**src/rtl/load_store_unit_if.sv**
```systemverilog
// Data-bus bundle between the load/store unit (master) and the memory port (slave).
// Signal names keep their LSU-side direction suffixes so both ends read the same.
interface load_store_unit_if;
  logic [31:0] dbus_addr_out;
  logic [31:0] dbus_wdata_out;
  logic [3:0]  dbus_wr_mask_out;
  logic        dbus_rd_req_out;
  logic        dbus_wr_req_out;
  logic        dbus_ack_in;
  logic [31:0] dbus_rdata_in;

  modport master (
    output dbus_addr_out, dbus_wdata_out, dbus_wr_mask_out, dbus_rd_req_out, dbus_wr_req_out,
    input  dbus_ack_in, dbus_rdata_in
  );

  modport slave (
    input  dbus_addr_out, dbus_wdata_out, dbus_wr_mask_out, dbus_rd_req_out, dbus_wr_req_out,
    output dbus_ack_in, dbus_rdata_in
  );
endinterface

```
**src/rtl/load_store_unit.sv**
```systemverilog
// Memory-access stage: one request/ack bus transaction per load or store, pipeline stall
// while it is outstanding, lane-aligned extended load data and a timeout access fault.
module load_store_unit #(
  parameter int unsigned TIMEOUT_CYCLES = 255
) (
  input  logic              clk_in,
  input  logic              reset_in,
  input  logic              ld_req_in,
  input  logic              st_req_in,
  input  logic              misaligned_in,
  input  logic              flush_in,
  input  logic [1:0]        load_size_in,
  input  logic              load_unsigned_in,
  input  logic [31:0]       addr_in,
  input  logic [31:0]       store_data_in,
  load_store_unit_if.master dbus,
  output logic              stall_out,
  output logic [31:0]       lsu_data_out,
  output logic              lsu_valid_out,
  output logic              access_fault_out
);

  typedef enum logic [1:0] {
    S_IDLE = 2'd0,
    S_REQ  = 2'd1,
    S_DONE = 2'd2
  } state_t;

  localparam logic [7:0] TIMEOUT_LAST = 8'(TIMEOUT_CYCLES - 1);

  function automatic logic [3:0] lane_mask(input logic [1:0] size, input logic [1:0] off);
    case (size)
      2'b00:   lane_mask = 4'b0001 << off;
      2'b01:   lane_mask = off[1] ? 4'b1100 : 4'b0011;
      default: lane_mask = 4'b1111;
    endcase
  endfunction

  function automatic logic [31:0] lane_wdata(input logic [1:0] size, input logic [31:0] d);
    case (size)
      2'b00:   lane_wdata = {4{d[7:0]}};
      2'b01:   lane_wdata = {2{d[15:0]}};
      default: lane_wdata = d;
    endcase
  endfunction

  function automatic logic [31:0] load_extract(input logic [1:0] size, input logic [1:0] off,
                                               input logic uns, input logic [31:0] rdata);
    logic [31:0] sh;
    logic [15:0] half;
    sh   = rdata >> {off, 3'b000};
    half = off[1] ? rdata[31:16] : rdata[15:0];
    case (size)
      2'b00:   load_extract = uns ? {24'h000000, sh[7:0]} : {{24{sh[7]}}, sh[7:0]};
      2'b01:   load_extract = uns ? {16'h0000, half} : {{16{half[15]}}, half};
      default: load_extract = rdata;
    endcase
  endfunction

  state_t      state_q, state_d;
  logic [31:0] addr_q, addr_d;
  logic [31:0] wdata_q, wdata_d;
  logic [3:0]  mask_q, mask_d;
  logic [1:0]  off_q, off_d;
  logic [1:0]  size_q, size_d;
  logic        uns_q, uns_d;
  logic        store_q, store_d;
  logic        rd_req_q, rd_req_d;
  logic        wr_req_q, wr_req_d;
  logic [7:0]  cnt_q, cnt_d;
  logic        supp_q, supp_d;
  logic [31:0] data_q, data_d;
  logic        valid_q, valid_d;
  logic        fault_q, fault_d;
  logic        accept_s;
  logic        supp_next_s;

  assign accept_s = (state_q == S_IDLE) & (ld_req_in | st_req_in) & ~misaligned_in & ~flush_in;
  assign supp_next_s = supp_q | flush_in;

  // Next-state and next-output computation for the IDLE/REQ/DONE sequence.
  always_comb begin
    state_d  = state_q;
    addr_d   = addr_q;
    wdata_d  = wdata_q;
    mask_d   = mask_q;
    off_d    = off_q;
    size_d   = size_q;
    uns_d    = uns_q;
    store_d  = store_q;
    rd_req_d = rd_req_q;
    wr_req_d = wr_req_q;
    cnt_d    = cnt_q;
    supp_d   = supp_q;
    data_d   = data_q;
    valid_d  = 1'b0;
    fault_d  = 1'b0;
    case (state_q)
      S_IDLE: begin
        if (accept_s) begin
          // Simultaneous load and store is resolved as a store.
          addr_d   = {addr_in[31:2], 2'b00};
          off_d    = addr_in[1:0];
          size_d   = load_size_in;
          uns_d    = load_unsigned_in;
          store_d  = st_req_in;
          mask_d   = st_req_in ? lane_mask(load_size_in, addr_in[1:0]) : 4'b0000;
          wdata_d  = st_req_in ? lane_wdata(load_size_in, store_data_in) : 32'h0000_0000;
          rd_req_d = ~st_req_in;
          wr_req_d = st_req_in;
          cnt_d    = 8'd0;
          supp_d   = 1'b0;
          state_d  = S_REQ;
        end else begin
          state_d = S_IDLE;
        end
      end
      S_REQ: begin
        if (dbus.dbus_ack_in) begin
          rd_req_d = 1'b0;
          wr_req_d = 1'b0;
          data_d   = store_q ? 32'h0000_0000 : load_extract(size_q, off_q, uns_q, dbus.dbus_rdata_in);
          valid_d  = ~supp_next_s;
          cnt_d    = 8'd0;
          supp_d   = 1'b0;
          state_d  = S_DONE;
        end else if (cnt_q == TIMEOUT_LAST) begin
          rd_req_d = 1'b0;
          wr_req_d = 1'b0;
          data_d   = 32'h0000_0000;
          fault_d  = ~supp_next_s;
          cnt_d    = 8'd0;
          supp_d   = 1'b0;
          state_d  = S_DONE;
        end else begin
          cnt_d  = cnt_q + 8'd1;
          supp_d = supp_next_s;
        end
      end
      S_DONE: begin
        cnt_d   = 8'd0;
        supp_d  = 1'b0;
        state_d = S_IDLE;
      end
      default: begin
        rd_req_d = 1'b0;
        wr_req_d = 1'b0;
        cnt_d    = 8'd0;
        state_d  = S_IDLE;
      end
    endcase
  end

  // State and registered outputs, synchronous reset.
  always_ff @(posedge clk_in) begin
    if (reset_in) begin
      state_q  <= S_IDLE;
      addr_q   <= 32'h0000_0000;
      wdata_q  <= 32'h0000_0000;
      mask_q   <= 4'b0000;
      off_q    <= 2'b00;
      size_q   <= 2'b00;
      uns_q    <= 1'b0;
      store_q  <= 1'b0;
      rd_req_q <= 1'b0;
      wr_req_q <= 1'b0;
      cnt_q    <= 8'd0;
      supp_q   <= 1'b0;
      data_q   <= 32'h0000_0000;
      valid_q  <= 1'b0;
      fault_q  <= 1'b0;
    end else begin
      state_q  <= state_d;
      addr_q   <= addr_d;
      wdata_q  <= wdata_d;
      mask_q   <= mask_d;
      off_q    <= off_d;
      size_q   <= size_d;
      uns_q    <= uns_d;
      store_q  <= store_d;
      rd_req_q <= rd_req_d;
      wr_req_q <= wr_req_d;
      cnt_q    <= cnt_d;
      supp_q   <= supp_d;
      data_q   <= data_d;
      valid_q  <= valid_d;
      fault_q  <= fault_d;
    end
  end

  assign dbus.dbus_addr_out    = addr_q;
  assign dbus.dbus_wdata_out   = wdata_q;
  assign dbus.dbus_wr_mask_out = mask_q;
  assign dbus.dbus_rd_req_out  = rd_req_q;
  assign dbus.dbus_wr_req_out  = wr_req_q;
  // Stall must rise in the accept cycle itself so upstream never advances past the access.
  assign stall_out        = accept_s | (state_q == S_REQ);
  assign lsu_data_out     = data_q;
  assign lsu_valid_out    = valid_q;
  assign access_fault_out = fault_q;

endmodule
```
**src/flat_wrapper.sv**
```systemverilog
// flat-port wrapper written by rule: the top's interface ports become plain ports
module load_store_unit_flat 
#(
  parameter int unsigned TIMEOUT_CYCLES = 255
)
  (clk_in, reset_in, ld_req_in, st_req_in, misaligned_in, flush_in, load_size_in, load_unsigned_in, addr_in, store_data_in, stall_out, lsu_data_out, lsu_valid_out, access_fault_out, dbus_dbus_addr_out, dbus_dbus_wdata_out, dbus_dbus_wr_mask_out, dbus_dbus_rd_req_out, dbus_dbus_wr_req_out, dbus_dbus_ack_in, dbus_dbus_rdata_in);
  load_store_unit_if dbus_i ();
  input  logic clk_in;
  input  logic reset_in;
  input  logic ld_req_in;
  input  logic st_req_in;
  input  logic misaligned_in;
  input  logic flush_in;
  input  logic [1:0] load_size_in;
  input  logic load_unsigned_in;
  input  logic [31:0] addr_in;
  input  logic [31:0] store_data_in;
  output logic stall_out;
  output logic [31:0] lsu_data_out;
  output logic lsu_valid_out;
  output logic access_fault_out;
  output wire logic [$bits(dbus_i.dbus_addr_out)-1:0] dbus_dbus_addr_out;
  output wire logic [$bits(dbus_i.dbus_wdata_out)-1:0] dbus_dbus_wdata_out;
  output wire logic [$bits(dbus_i.dbus_wr_mask_out)-1:0] dbus_dbus_wr_mask_out;
  output wire logic [$bits(dbus_i.dbus_rd_req_out)-1:0] dbus_dbus_rd_req_out;
  output wire logic [$bits(dbus_i.dbus_wr_req_out)-1:0] dbus_dbus_wr_req_out;
  input wire logic [$bits(dbus_i.dbus_ack_in)-1:0] dbus_dbus_ack_in;
  input wire logic [$bits(dbus_i.dbus_rdata_in)-1:0] dbus_dbus_rdata_in;
  assign dbus_dbus_addr_out = dbus_i.dbus_addr_out;
  assign dbus_dbus_wdata_out = dbus_i.dbus_wdata_out;
  assign dbus_dbus_wr_mask_out = dbus_i.dbus_wr_mask_out;
  assign dbus_dbus_rd_req_out = dbus_i.dbus_rd_req_out;
  assign dbus_dbus_wr_req_out = dbus_i.dbus_wr_req_out;
  assign dbus_i.dbus_ack_in = dbus_dbus_ack_in;
  assign dbus_i.dbus_rdata_in = dbus_dbus_rdata_in;
  load_store_unit #(.TIMEOUT_CYCLES(TIMEOUT_CYCLES)) u_core (.clk_in(clk_in), .reset_in(reset_in), .ld_req_in(ld_req_in), .st_req_in(st_req_in), .misaligned_in(misaligned_in), .flush_in(flush_in), .load_size_in(load_size_in), .load_unsigned_in(load_unsigned_in), .addr_in(addr_in), .store_data_in(store_data_in), .dbus(dbus_i), .stall_out(stall_out), .lsu_data_out(lsu_data_out), .lsu_valid_out(lsu_valid_out), .access_fault_out(access_fault_out));
endmodule
```
**config.mk**
```make
export PLATFORM = asap7
export DESIGN_NAME = load_store_unit_flat
export DESIGN_NICKNAME = d
export VERILOG_FILES = /design/src/rtl/load_store_unit_if.sv /design/src/rtl/load_store_unit.sv /design/src/flat_wrapper.sv
export SDC_FILE = /design/constraint.sdc
export NUM_CORES = 1
export LEC_CHECK = 0
export CAP_MARGIN = 20
export CORE_MARGIN = 0.5
export CORE_UTILIZATION = 35
export CORNER = TC
export DETAILED_ROUTE_END_ITERATION = 8
export DONT_BUFFER_PORTS = 1
export GPL_TIMING_DRIVEN = 0
export PLACE_DENSITY = 0.51
export SYNTH_ARGS = -nofsm -noshare
export SYNTH_HDL_FRONTEND = slang
export SYNTH_SLANG_ARGS = --single-unit
export TNS_END_PERCENT = 20
```
**constraint.sdc**
```tcl
# times in ps, capacitances in fF
create_clock -name clk_in -period 350 [get_ports clk_in]
set_input_delay 17.5 -clock clk_in [delete_from_list [all_inputs] [get_ports clk_in]]
set_output_delay 17.5 -clock clk_in [all_outputs]
set_load 2 [all_outputs]
```
Yosys cells after proc, flatten, opt, wreduce, memory -nomap -nowiden --
Index checks and enable logic that the tools add are counted.
Storage, ports and cells: bits in registers 119, bits in latches 0, memory bits (writable) 0, ROM bits 0, input bits 106, output and inout port bits 105, logic and storage cells 80, memories 0
Cells by class: add/sub/neg operators 1, multipliers 0, div/mod/pow operators 0, order comparisons 0, equality and inequality tests 7, shift-type cells 2, multiplexer cells 30, bitwise gates (word level) 14, reductions and logical operators 11
Operators with widths (count):
- two-way mux 32 bit | 6
- case mux 32 bit (2 select lines) | 2
- right shift 32 x 5 -> 8 bit | 1
- two-way mux 8 bit | 3
- two-way mux 16 bit | 1
- case mux 8 bit (2 select lines) | 1
- case mux 1 bit (3 select lines) | 3
- adder 8 x 1 -> 8 bit, second input constant | 1
- == test 8 bit, second input constant | 1
- two-way mux 1 bit | 8
- two-way mux 4 bit | 2
- NOT 1 bit | 8
- case mux 4 bit (2 select lines) | 1
- == test 2 x 1 -> 1 bit, second input constant | 3
- zero test 2 bit | 3
- AND reduction 2 bit | 3
- two-way mux 2 bit | 2
- case mux 2 bit (2 select lines) | 1
- OR reduction 4 bit | 1
- << shifter 1 x 2 -> 4 bit, first input constant | 1
- bitwise AND 1 bit | 3
- != test 3 x 2 -> 1 bit, second input constant | 1
- OR 1 bit | 3
- AND reduction 3 bit | 1
- 5 further kinds | 5

Logic depth before layout (Yosys ltp) --
Gate-level depths: netlist of the first run.
depth in word-level cells 6, mapped depth 7, gate-level depth less buffers 5

Worst setup path after synthesis of the first run --
No wires, ideal clock.
path type reg2reg, from reg u_core.cnt_q[2], to reg u_core.data_q[10], in the netlist u_core.lsu_data_out[10], library setup time 6.3 ps, arrival time 260.8 ps, required time 343.7 ps, slack 82.9 ps, cell stages (with the launch flop) 7, buffers on the path 1, period minus slack after synthesis 267.1 ps, cell sequence DFFHQNx1 > OR5x1 > OR4x2 > AOI21x1 > NOR2x1 > BUFx6f > AO32x1
On the way: longest elaborated chain between the ends 3
Ends and longest elaborated chain:
- start, declared | RTL line load_store_unit.sv:70 | logic [7:0] cnt_q, cnt_d;
- start signal, assigned | RTL line load_store_unit.sv:183 | cnt_q <= cnt_d;
- == test 8 bit | RTL line load_store_unit.sv:127 | end else if (cnt_q == TIMEOUT_LAST) begin
- nonzero test 2 bit (no source line)
- AND reduction 2 bit (no source line)
- end signal, assigned | RTL line load_store_unit.sv:185 | data_q <= data_d;
- end, declared | RTL line load_store_unit.sv:72 | logic [31:0] data_q, data_d;
No other way between the ends. A chain may end at the register's enable or synchronous reset.

Worst setup path after layout of the first run --
from reg u_core.state_q[1], to out stall_out
On the way: longest elaborated chain between the ends 5, elaborated cells between the ends (all ways) 6, classes of those cells 1 x eq/ne; 4 x bitwise; 1 x reduce/logical
Ends and longest elaborated chain:
- start, declared | RTL line load_store_unit.sv:60 | state_t state_q, state_d;
- start signal, assigned | RTL line load_store_unit.sv:173 | state_q <= state_d;
- zero test 2 bit | RTL line load_store_unit.sv:78 | assign accept_s = (state_q == S_IDLE) & (ld_req_in | st_req_in) & ~misaligned_in & ~flush_in;
- bitwise AND 1 bit (3 in a row) | RTL line load_store_unit.sv:78
- OR 1 bit (*) | RTL line load_store_unit.sv:197 | assign stall_out = accept_s | (state_q == S_REQ);
- end, declared | RTL line flat_wrapper.sv:18 | output logic stall_out;
Mark *: on every way between the ends. The rest lies on a longest branch, timed or not.

==> flow_summary.json, run 1 <==
{
  "cp.required_ps": 333,
  "postCtsSetupRepairBufs": 0,
  "slew_violations": 0,
  "syn_to_final_growth_pct": 32.29,
  "synth-simple-area-share_pct": 20.59,
  "cts_sinks": 119,
  "clock_skew_ps": 4.574,
  "synth_comb_area_leader": "compound AO/OA/AOI/OAI gates",
  "htree_levels": 4,
  "route.vias.total": 7945,
  "crit_buf_inv": 2,
  "synthesis.area_um2": 90.29,
  "setup_tns_ps": 0,
  "run_status": "finished clean",
  "grt_setup_unrepaired": "no",
  "num_rows": 59,
  "synth_cell_types": 30,
  "first_pass_iters": 4,
  "stdcell_area_um2": 119.5,
  "hold_slack_ps": 3.432,
  "p_sw_uw": 299.6,
  "fp.dieH_um": 17.06,
  "die_x_um": 17.06,
  "critPathCaptureType": "primary output",
  "p_clk_share_pct": 45.1,
  "drtIter0Drc": 180,
  "ios": 211,
  "via_per_inst": 6.826,
  "clk_latency_ps": 82,
  "grt_first_pass_wirelength_um": 3658,
  "synth_compound_area_share_pct": 30.24,
  "p_leak_uw": 0.1178,
  "clock_path_buffers": 2,
  "crit_family": "simple AND/OR/NAND/NOR gates",
  "path_cells": "NAND2x1, OR3x1, BUFx2, BUFx2, NAND2x1",
  "grt_use_total_pct": 10.10,
  "critPathLaunchType": "flop",
  "port_buffers": 0,
  "hold_viol_final": 0,
  "cts.clk_slew.worst_paths_ps": 15,
  "n_fill_cell": 1313,
  "synth-seq-cells": 119,
  "routed_wl_um": 2495,
  "worstMarginPinSlew_ps": 72.61,
  "drc": 0,
  "slew_headroom_pct": 77.31,
  "hp-class": "primary input to flop",
  "grt_max_degree": 17,
  "path_class": "flop to primary output",
  "wl_per_cell_um": 2.143,
  "power.density_nw_per_um2": 9783,
  "dp_hpwl_um": 1764,
  "regArea_um2": 34.70,
  "seqPwrFrac_pct": 37.2,
  "dieArea_um2": 291.1,
  "slowest_stage": "DFFHQNx1",
  "synth_cells": 745,
  "syn_area_per_cell_um2": 0.1212,
  "crit_fanout": 10,
  "ir_worst_vdd_mv": 3.001,
  "critPathMaxStageDelay_ps": 68,
  "core-area_um2": 254.6,
  "ys_seq_area_share_pct": 38.43,
  "swShare_pct": 25.64,
  "max_freq_mhz": 3076,
  "grt-ovfl-total": 0,
  "start_util_pct": 35.46,
  "synth-adder-area-share_pct": 0,
  "multi_input_area_um2": 46.22,
  "n_antenna_cell": 0,
  "cts_tree": "done",
  "synth_ff_type": "DFFHQNx1",
  "crit_arrival_ps": 308,
  "p_int_uw": 868.8,
  "placed_area_um2": 93.78,
  "synthXorXnorAreaFrac_pct": 0.3552,
  "finalCritPeriodShare_pct": 92.89,
  "cts_buffers": 17,
  "final_layout_size_suffix_gt1_share_pct": 57.17,
  "comb_power_share_pct": 17.8,
  "place_congestion": 0.5936,
  "cts-root-buf": "BUFx4",
  "nNetsFinal": 1139,
  "ys_warn_count": 1,
  "grt_pass1_vias": 7322,
  "setup_violations": 0,
  "fin_crit_ps": 325.1,
  "cts_resized": 0,
  "async_flop_share_pct": 0,
  "r2r_setup_slack_ps": 31,
  "antenna_left": 0,
  "drv_cap": 0
}
==> routing by layer <==
| layer | track usage [%] | wire length (um) | vias up |
|---|---|---|---|
| M1 | - | - | 3095 |
| M2 | 21.96 | 918 | 4098 |
| M3 | 19.28 | 1164 | 594 |
| M4 | 4.155 | 271 | 156 |
| M5 | 4.235 | 140 | 2 |
| M6 | 0 | 0 | 0 |
| M7 | 0 | 0 | - |
==> layout by cell type (no fill, tap or decap), drive strengths merged <==
cell type,count
OAI21,1
AND5,1
AO22,26
OA211,49
AND2,72
DFFHQN,119
OAI22,1
TIELO,2
AOI22,1
NOR2,12
NAND2,32
OR5,3
NAND3,1
AOI21,21
OA21,53
AO221,27
BUF,348
OR3,5
AO32,17
AND3,12
OR2,64
OR4,7
XNOR2,1
AO21,43
AO211,1
INV,126
XOR2,1
==> Yosys cell counts, types with 17 or more instances <==
cell	number	share of area, %
DFFHQNx1	119	38
INVx1	118	5.7
AND2x2	72	7.0
OR2x2	64	6.2
BUFx2	54	4.4
OA21x2	53	6.0
OA211x2	49	6.3
AO21x1	43	4.2
NAND2x1	32	3.1
AO221x1	27	4.4
AO22x1	26	3.8
AOI21x1	21	2.7
AO32x1	17	2.2
==> sequential cells by signal, indices dropped and copies added, names as in the netlist <==
name                          cells
u_core.dbus.dbus_wr_req_out       1
u_core.state_q                    2
u_core.uns_q                      1
u_core.access_fault_out           1
u_core.off_q                      2
u_core.store_q                    1
u_core.lsu_valid_out              1
u_core.dbus.dbus_rd_req_out       1
u_core.dbus.dbus_wr_mask_out      4
u_core.size_q                     2
u_core.supp_q                     1
u_core.dbus.dbus_addr_out        30
u_core.dbus.dbus_wdata_out       32
u_core.cnt_q                      8
u_core.lsu_data_out              32
==> cells by family (layout without fill, tap and decap cells) <==
family,Yosys count,in the layout
simple gates,209,209
buf+inv,174,474
compound gates,240,240
other cells,1,2
flops,119,119
xor+xnor,2,2
==> tightest hold or removal path: stages <==
cell	delay, ps
AND3x1	24
OA21x2	23
AO21x1	16
AND2x2	18
==> worst paths after layout <==
check | end | cells after the start | from
worst min register to register | u_core.cnt_q[6] | 2 | u_core.cnt_q[6]
worst max register to register | u_core.lsu_data_out[11] | 7 | u_core.cnt_q[2]
worst max-delay path | stall_out | 5 | u_core.state_q[1]
worst min-delay path | u_core.dbus.dbus_wr_mask_out[3] | 4 | st_req_in
==> layout make-up <==
type | count | area share (%)
Buffer | 56 | 3.491
Clock buffer | 24 | 4.455
Clock inverter | 8 | 0.6835
Inverter | 118 | 4.321
Multi-Input combinational cell | 451 | 38.69
Sequential cell | 119 | 29.05
Tap cell | 118 | 2.881
Tie cell | 2 | 0.07323
Timing Repair Buffer | 268 | 16.36
==> per-stage QoR <==
step,setup slack [ps],total power (uW),std cells,utilization (%)
global placement,58.53,599.6,864,36.83
CTS,20.70,1154,1077,44.42
finish,24.89,1169,1164,46.91
global route,9.681,1196,1164,46.91
floorplan,82.91,581.6,746,-
detailed placement,57.51,600.8,864,36.83
==> what timing repair did <==
action	CTS	global route
hold buffers	181	87
hold endpoints to repair	114	47
endpoints found under the setup margin	0	0
==> power groups by stage <==
stage	clock (uW)	combinational [uW]	sequential, uW
after floorplan	0	136	446
after global placement	0	153	447
after detailed placement	0	154	447
after CTS	532	188	434
after global routing	544	217	434
final	527	208	434
Power figures use the tool's default switching activity.
==> run 2, diff against run 1 <==
--- a/config.mk
+++ b/config.mk
@@ -9,6 +9,7 @@
 export CORE_MARGIN = 0.5
 export CORE_UTILIZATION = 35
 export CORNER = TC
+export CTS_BUF_LIST = BUFx4_ASAP7_75t_R
 export DETAILED_ROUTE_END_ITERATION = 8
 export DONT_BUFFER_PORTS = 1
 export GPL_TIMING_DRIVEN = 0
==> run 2 against run 1 <==
Net effect: clock power fell by 45%; combinational power fell by 4%; cell count fell by 3.9%; first-iteration DRC count rose by 16%; via count fell by 3.1%; clock-buffer cell count fell by 7; non-clock buffer count fell by 45; maximum frequency rose by 2.0%; register-to-register slack barely moved; core utilization fell by 2.5 points; sequential share of layout area rose by 1.6 points; global-route usage rose by 0.095 points.
==> flow_summary.json, run 2 (synthesis results as in run 1) <==
{
  "cp.required_ps": 333,
  "p_leak_uw": 0.1072,
  "dp_hpwl_um": 1764,
  "drc": 0,
  "power.density_nw_per_um2": 8107,
  "worstMarginPinSlew_ps": 71.35,
  "cts_buffers": 17,
  "max_freq_mhz": 3136,
  "fin_util_pct": 44.41,
  "hp-class": "primary input to flop",
  "grt_setup_unrepaired": "no",
  "crit_family": "simple AND/OR/NAND/NOR gates",
  "slew_headroom_pct": 77.70,
  "cts_tree": "done",
  "start_util_pct": 35.46,
  "die_x_um": 17.06,
  "crit_arrival_ps": 301,
  "via_per_inst": 6.878,
  "critPathLaunchType": "flop",
  "fp.dieH_um": 17.06,
  "syn_to_final_growth_pct": 25.24,
  "setup_tns_ps": 0,
  "place_congestion": 0.5936,
  "grt_first_pass_wirelength_um": 3683,
  "routed_wl_um": 2479,
  "critPathCaptureType": "primary output",
  "clk_latency_ps": 75,
  "path_cells": "NAND2x1, OR3x1, BUFx2, BUFx2, NAND2x1",
  "final_cell_mix": "BUFx2 (277), DFFHQNx1 (119), INVx1 (118)",
  "finalCritPeriodShare_pct": 91.11,
  "hold_viol_final": 0,
  "drv_cap": 0,
  "cts.clk_slew.worst_paths_ps": 25,
  "crit_buf_inv": 2,
  "slew_violations": 0,
  "p_sw_uw": 283.7,
  "fin_crit_ps": 318.9,
  "wl_per_cell_um": 2.215,
  "route.vias.total": 7696,
  "n_antenna_cell": 0,
  "critPathMaxStageDelay_ps": 71,
  "grt-ovfl-total": 0,
  "clock_path_buffers": 2,
  "dieArea_um2": 291.1,
  "final_layout_size_suffix_gt1_share_pct": 55.24,
  "grt_max_degree": 17,
  "ios": 211,
  "stdcell_area_um2": 113.1,
  "num_rows": 59,
  "port_buffers": 0,
  "reg2reg_depth": 7,
  "cts-root-buf": "BUFx4",
  "htree_levels": 4,
  "crit_cells": 5,
  "grt_pass1_vias": 7367,
  "setup_violations": 0,
  "p_clk_share_pct": 31.4,
  "core-area_um2": 254.6,
  "path_class": "flop to primary output",
  "slowest_stage": "DFFHQNx1",
  "ctsHoldBuffers": 181,
  "drtIter0Drc": 208,
  "postCtsSetupRepairBufs": 0,
  "nNetsFinal": 1094,
  "clock_skew_ps": 4.738,
  "antenna_left": 0,
  "seqPwrFrac_pct": 46.9,
  "ir_worst_vdd_mv": 2.396,
  "p_int_uw": 633.0,
  "run_status": "finished clean",
  "comb_power_share_pct": 21.7,
  "first_pass_iters": 4,
  "r2r_setup_slack_ps": 32,
  "grt_use_total_pct": 10.19,
  "placed_area_um2": 93.78,
  "cts_resized": 0,
  "crit_fanout": 10,
  "swShare_pct": 30.94,
  "cts_sinks": 119,
  "min_path_cells": 5,
  "layout_commonest_cell": "BUFx2"
}
run 2: final cells by class:
| cell class | instances | area [um^2] |
|---|---|---|
| plain buffers | 56 | 4.170 |
| clock buffers | 17 | 1.735 |
| clock inverters | 15 | 1.312 |
| fillers | 1319 | 141.5 |
| inverters | 118 | 5.161 |
| multi-input cells | 451 | 46.22 |
| flip-flops and latches | 119 | 34.70 |
| well taps | 118 | 3.441 |
| tie cells | 2 | 0.08748 |
| repair buffers | 223 | 16.26 |
run 2: tightest hold or removal path, stage by stage:
cell and delay [ps]:
BUFx2 16, NAND2x1 10, OA21x2 18, AO221x1 24, AOI21x1 9
run 2: per-layer routing:
| layer | global-route usage, % | share of wire [%] | wire length (um) | vias to the layer above |
|---|---|---|---|---|
| M1 | - | - | - | 3005 |
| M2 | 22.13 | 37 | 912 | 3942 |
| M3 | 19.89 | 47 | 1156 | 604 |
| M4 | 4.114 | 11 | 275 | 145 |
| M5 | 3.824 | 5.4 | 135 | 0 |
| M6 | 0 | 0 | 0 | 0 |
| M7 | 0 | 0 | 0 | - |
run 2: final timing paths:
| path | start | to |
|---|---|---|
| setup / recovery | u_core.state_q[1] | stall_out |
| hold / removal | dbus_dbus_rdata_in[30] | u_core.lsu_data_out[30] |
| setup reg to reg | u_core.cnt_q[2] | u_core.lsu_data_out[11] |
| hold reg to reg | u_core.cnt_q[6] | u_core.cnt_q[6] |
run 2: power groups by stage:
stage	Sequential, uW	Combinational (uW)	Clock (uW)
2_1_floorplan	446	136	0
3_3_place_gp	447	153	0
3_5_place_dp	447	154	0
4_1_cts	430	189	290
5_1_grt	430	208	305
6_report	430	199	288
run 2: per-stage QoR:
step	hold WS, ps	power, uW	worst slack (ps)	instances
after global placement	28.74	599.6	58.53	864
after floorplan	25.51	581.6	82.91	746
after global routing	-0.3708	943.6	14.99	1119
after CTS	-22.23	909.3	26.18	1077
final	3.523	916.8	31.13	1119
after detailed placement	28.96	600.8	57.51	864
==> run 3, diff against run 2 <==
--- a/config.mk
+++ b/config.mk
@@ -5,15 +5,15 @@
 export SDC_FILE = /design/constraint.sdc
 export NUM_CORES = 1
 export LEC_CHECK = 0
+export BUFFER_PORTS_ARGS = -buffer_cell BUFx2_ASAP7_75t_R
 export CAP_MARGIN = 20
 export CORE_MARGIN = 0.5
-export CORE_UTILIZATION = 35
+export CORE_UTILIZATION = 30
 export CORNER = TC
 export CTS_BUF_LIST = BUFx4_ASAP7_75t_R
 export DETAILED_ROUTE_END_ITERATION = 8
-export DONT_BUFFER_PORTS = 1
 export GPL_TIMING_DRIVEN = 0
-export PLACE_DENSITY = 0.51
+export PLACE_DENSITY = 0.52
 export SYNTH_ARGS = -nofsm -noshare
 export SYNTH_HDL_FRONTEND = slang
 export SYNTH_SLANG_ARGS = --single-unit
==> constraint.sdc (replaced) <==
# times in ps, capacitances in fF
create_clock -name clk_in -period 385 [get_ports clk_in]
set_input_delay 19.25 -clock clk_in [delete_from_list [all_inputs] [get_ports clk_in]]
set_output_delay 19.25 -clock clk_in [all_outputs]
set_load 2 [all_outputs]
==> run 3 against run 2 <==
Net effect: largest cell class unchanged; critical path depth is 1 higher; highest routed layer unchanged; sequential power is 9.3% lower; critical endpoint unchanged; critical path type unchanged; routed wire length is 0.69% lower.
==> flow_summary.json, run 3 (synthesis results as in run 1) <==
{
  "postCtsSetupRepairBufs": 0,
  "reg2reg_depth": 6,
  "hp-class": "primary input to flop",
  "final_cell_mix": "BUFx2 (353), DFFHQNx1 (119), INVx1 (118)",
  "critPathLaunchType": "flop",
  "port_buffers": 206,
  "cts_tree": "done",
  "via_per_inst": 6.387,
  "hold_viol_final": 0,
  "route.vias.total": 7696,
  "path_class": "flop to primary output",
  "hold_slack_ps": 5.046,
  "grt_pass1_vias": 7498,
  "cts_buffers": 17,
  "critPathCaptureType": "primary output",
  "n_antenna_cell": 0,
  "dp_hpwl_um": 1892,
  "grt_use_total_pct": 8.852,
  "finalNonFillerCells": 1205,
  "wl_per_cell_um": 2.043,
  "r2r_setup_slack_ps": 85,
  "run_status": "finished clean",
  "min_path_cells": 4,
  "setup_tns_ps": 0,
  "clock_path_buffers": 2,
  "p_leak_uw": 0.1135,
  "grt_max_degree": 17,
  "placedCellCount": 1080,
  "max_freq_mhz": 2966,
  "whs_endpoint": "u_core.lsu_data_out[15]",
  "ir_worst_vdd_mv": 1.847,
  "reg2reg_to": "u_core.lsu_data_out[8]",
  "grt_setup_unrepaired": "no",
  "core-area_um2": 298.6,
  "layout_commonest_cell": "BUFx2",
  "fp.dieH_um": 18.35,
  "ios": 211,
  "drv_cap": 0,
  "grt-ovfl-total": 0,
  "start_util_pct": 30.24,
  "antenna_left": 0,
  "cp.required_ps": 366,
  "setup_violations": 0,
  "fin_crit_ps": 337.1,
  "crit_arrival_ps": 318,
  "syn_to_final_growth_pct": 32.36,
  "cts-root-buf": "BUFx4",
  "power.density_nw_per_um2": 7167,
  "slew_headroom_pct": 77.67,
  "num_rows": 64,
  "worstHoldStart": "dbus_dbus_rdata_in[15]",
  "crit_fanout": 10,
  "htree_levels": 4,
  "routed_wl_um": 2462,
  "cts.clk_slew.worst_paths_ps": 27,
  "clk_latency_ps": 75,
  "finalCritPeriodShare_pct": 87.56,
  "drc": 0,
  "worstMarginPinSlew_ps": 71.45,
  "first_pass_iters": 4,
  "nNetsFinal": 1170,
  "drtIter0Drc": 138,
  "place_congestion": 0.5558,
  "dieArea_um2": 336.6,
  "clock_skew_ps": 5.025,
  "final_layout_size_suffix_gt1_share_pct": 58.40,
  "crit-reg2reg-launch": "u_core.cnt_q[2]",
  "slew_violations": 0,
  "die_x_um": 18.35,
  "grt_first_pass_wirelength_um": 3751,
  "cts_sinks": 119
}
[run 3: critical path: stages, from the launching register on]
cell and delay (ps):
DFFHQNx1 71, NAND2x1 17, OR3x1 29, BUFx2 33, BUFx2 44, NAND2x1 20, BUFx2 24
[run 3: repair_timing]
item | 4_1_cts | 5_1_grt
resized for setup | 0 | 0
endpoints found under the hold margin | 80 | 4
hold buffers | 89 | 4
[run 3: layout make-up]
type                    instances  area, um^2
plain buffers                  56       4.170
clock buffers                  17       1.735
clock inverters                15       1.910
fillers                      1636       179.1
inverters                     118       5.161
multi-input cells             451       46.22
flip-flops and latches        119       34.70
well taps                     128       3.732
tie cells                       2     0.08748
repair buffers                299       21.80
[run 3: worst max-delay path by stage]
stage                                  from                      end  slack [ps]
final                     u_core.state_q[1]                stall_out          48
after global routing      u_core.state_q[1]                stall_out          31
after CTS                 u_core.state_q[1]                stall_out          42
after detailed placement    u_core.cnt_q[2]   u_core.lsu_data_out[8]          94
after global placement      u_core.cnt_q[2]  u_core.lsu_data_out[10]          94
after floorplan             u_core.cnt_q[2]  u_core.lsu_data_out[10]         118
[run 3: metrics by stage]
step	total power, uW	util, %	setup WS [ps]	instance area [um^2]
3_3_place_gp	584.1	36.53	94.02	109.1
5_1_grt	884.9	40.02	30.68	119.5
3_5_place_dp	583.8	36.53	94.40	109.1
2_1_floorplan	528.8	-	117.9	90.34
4_1_cts	864.4	39.93	42.18	119.2
6_report	856.6	40.02	47.88	119.5
[run 3: report_power, final]
group | switching (uW) | total [uW] | leakage, uW | internal, uW
clock network | 172 | 274 | 0.00386 | 101
registers | 6.02 | 390 | 0.0263 | 384
logic | 91.2 | 192 | 0.0833 | 101
[run 3: layer usage]
layer	vias to the layer above	part of all wire, %	GRT usage (%)	wire length, um
M7	-	0	0	0
M6	0	0	0	0
M5	0	2.8	1.931	69
M4	108	8.1	3.439	200
M3	424	48	17.94	1176
M2	4007	41	19.71	1015
M1	3157	-	-	-
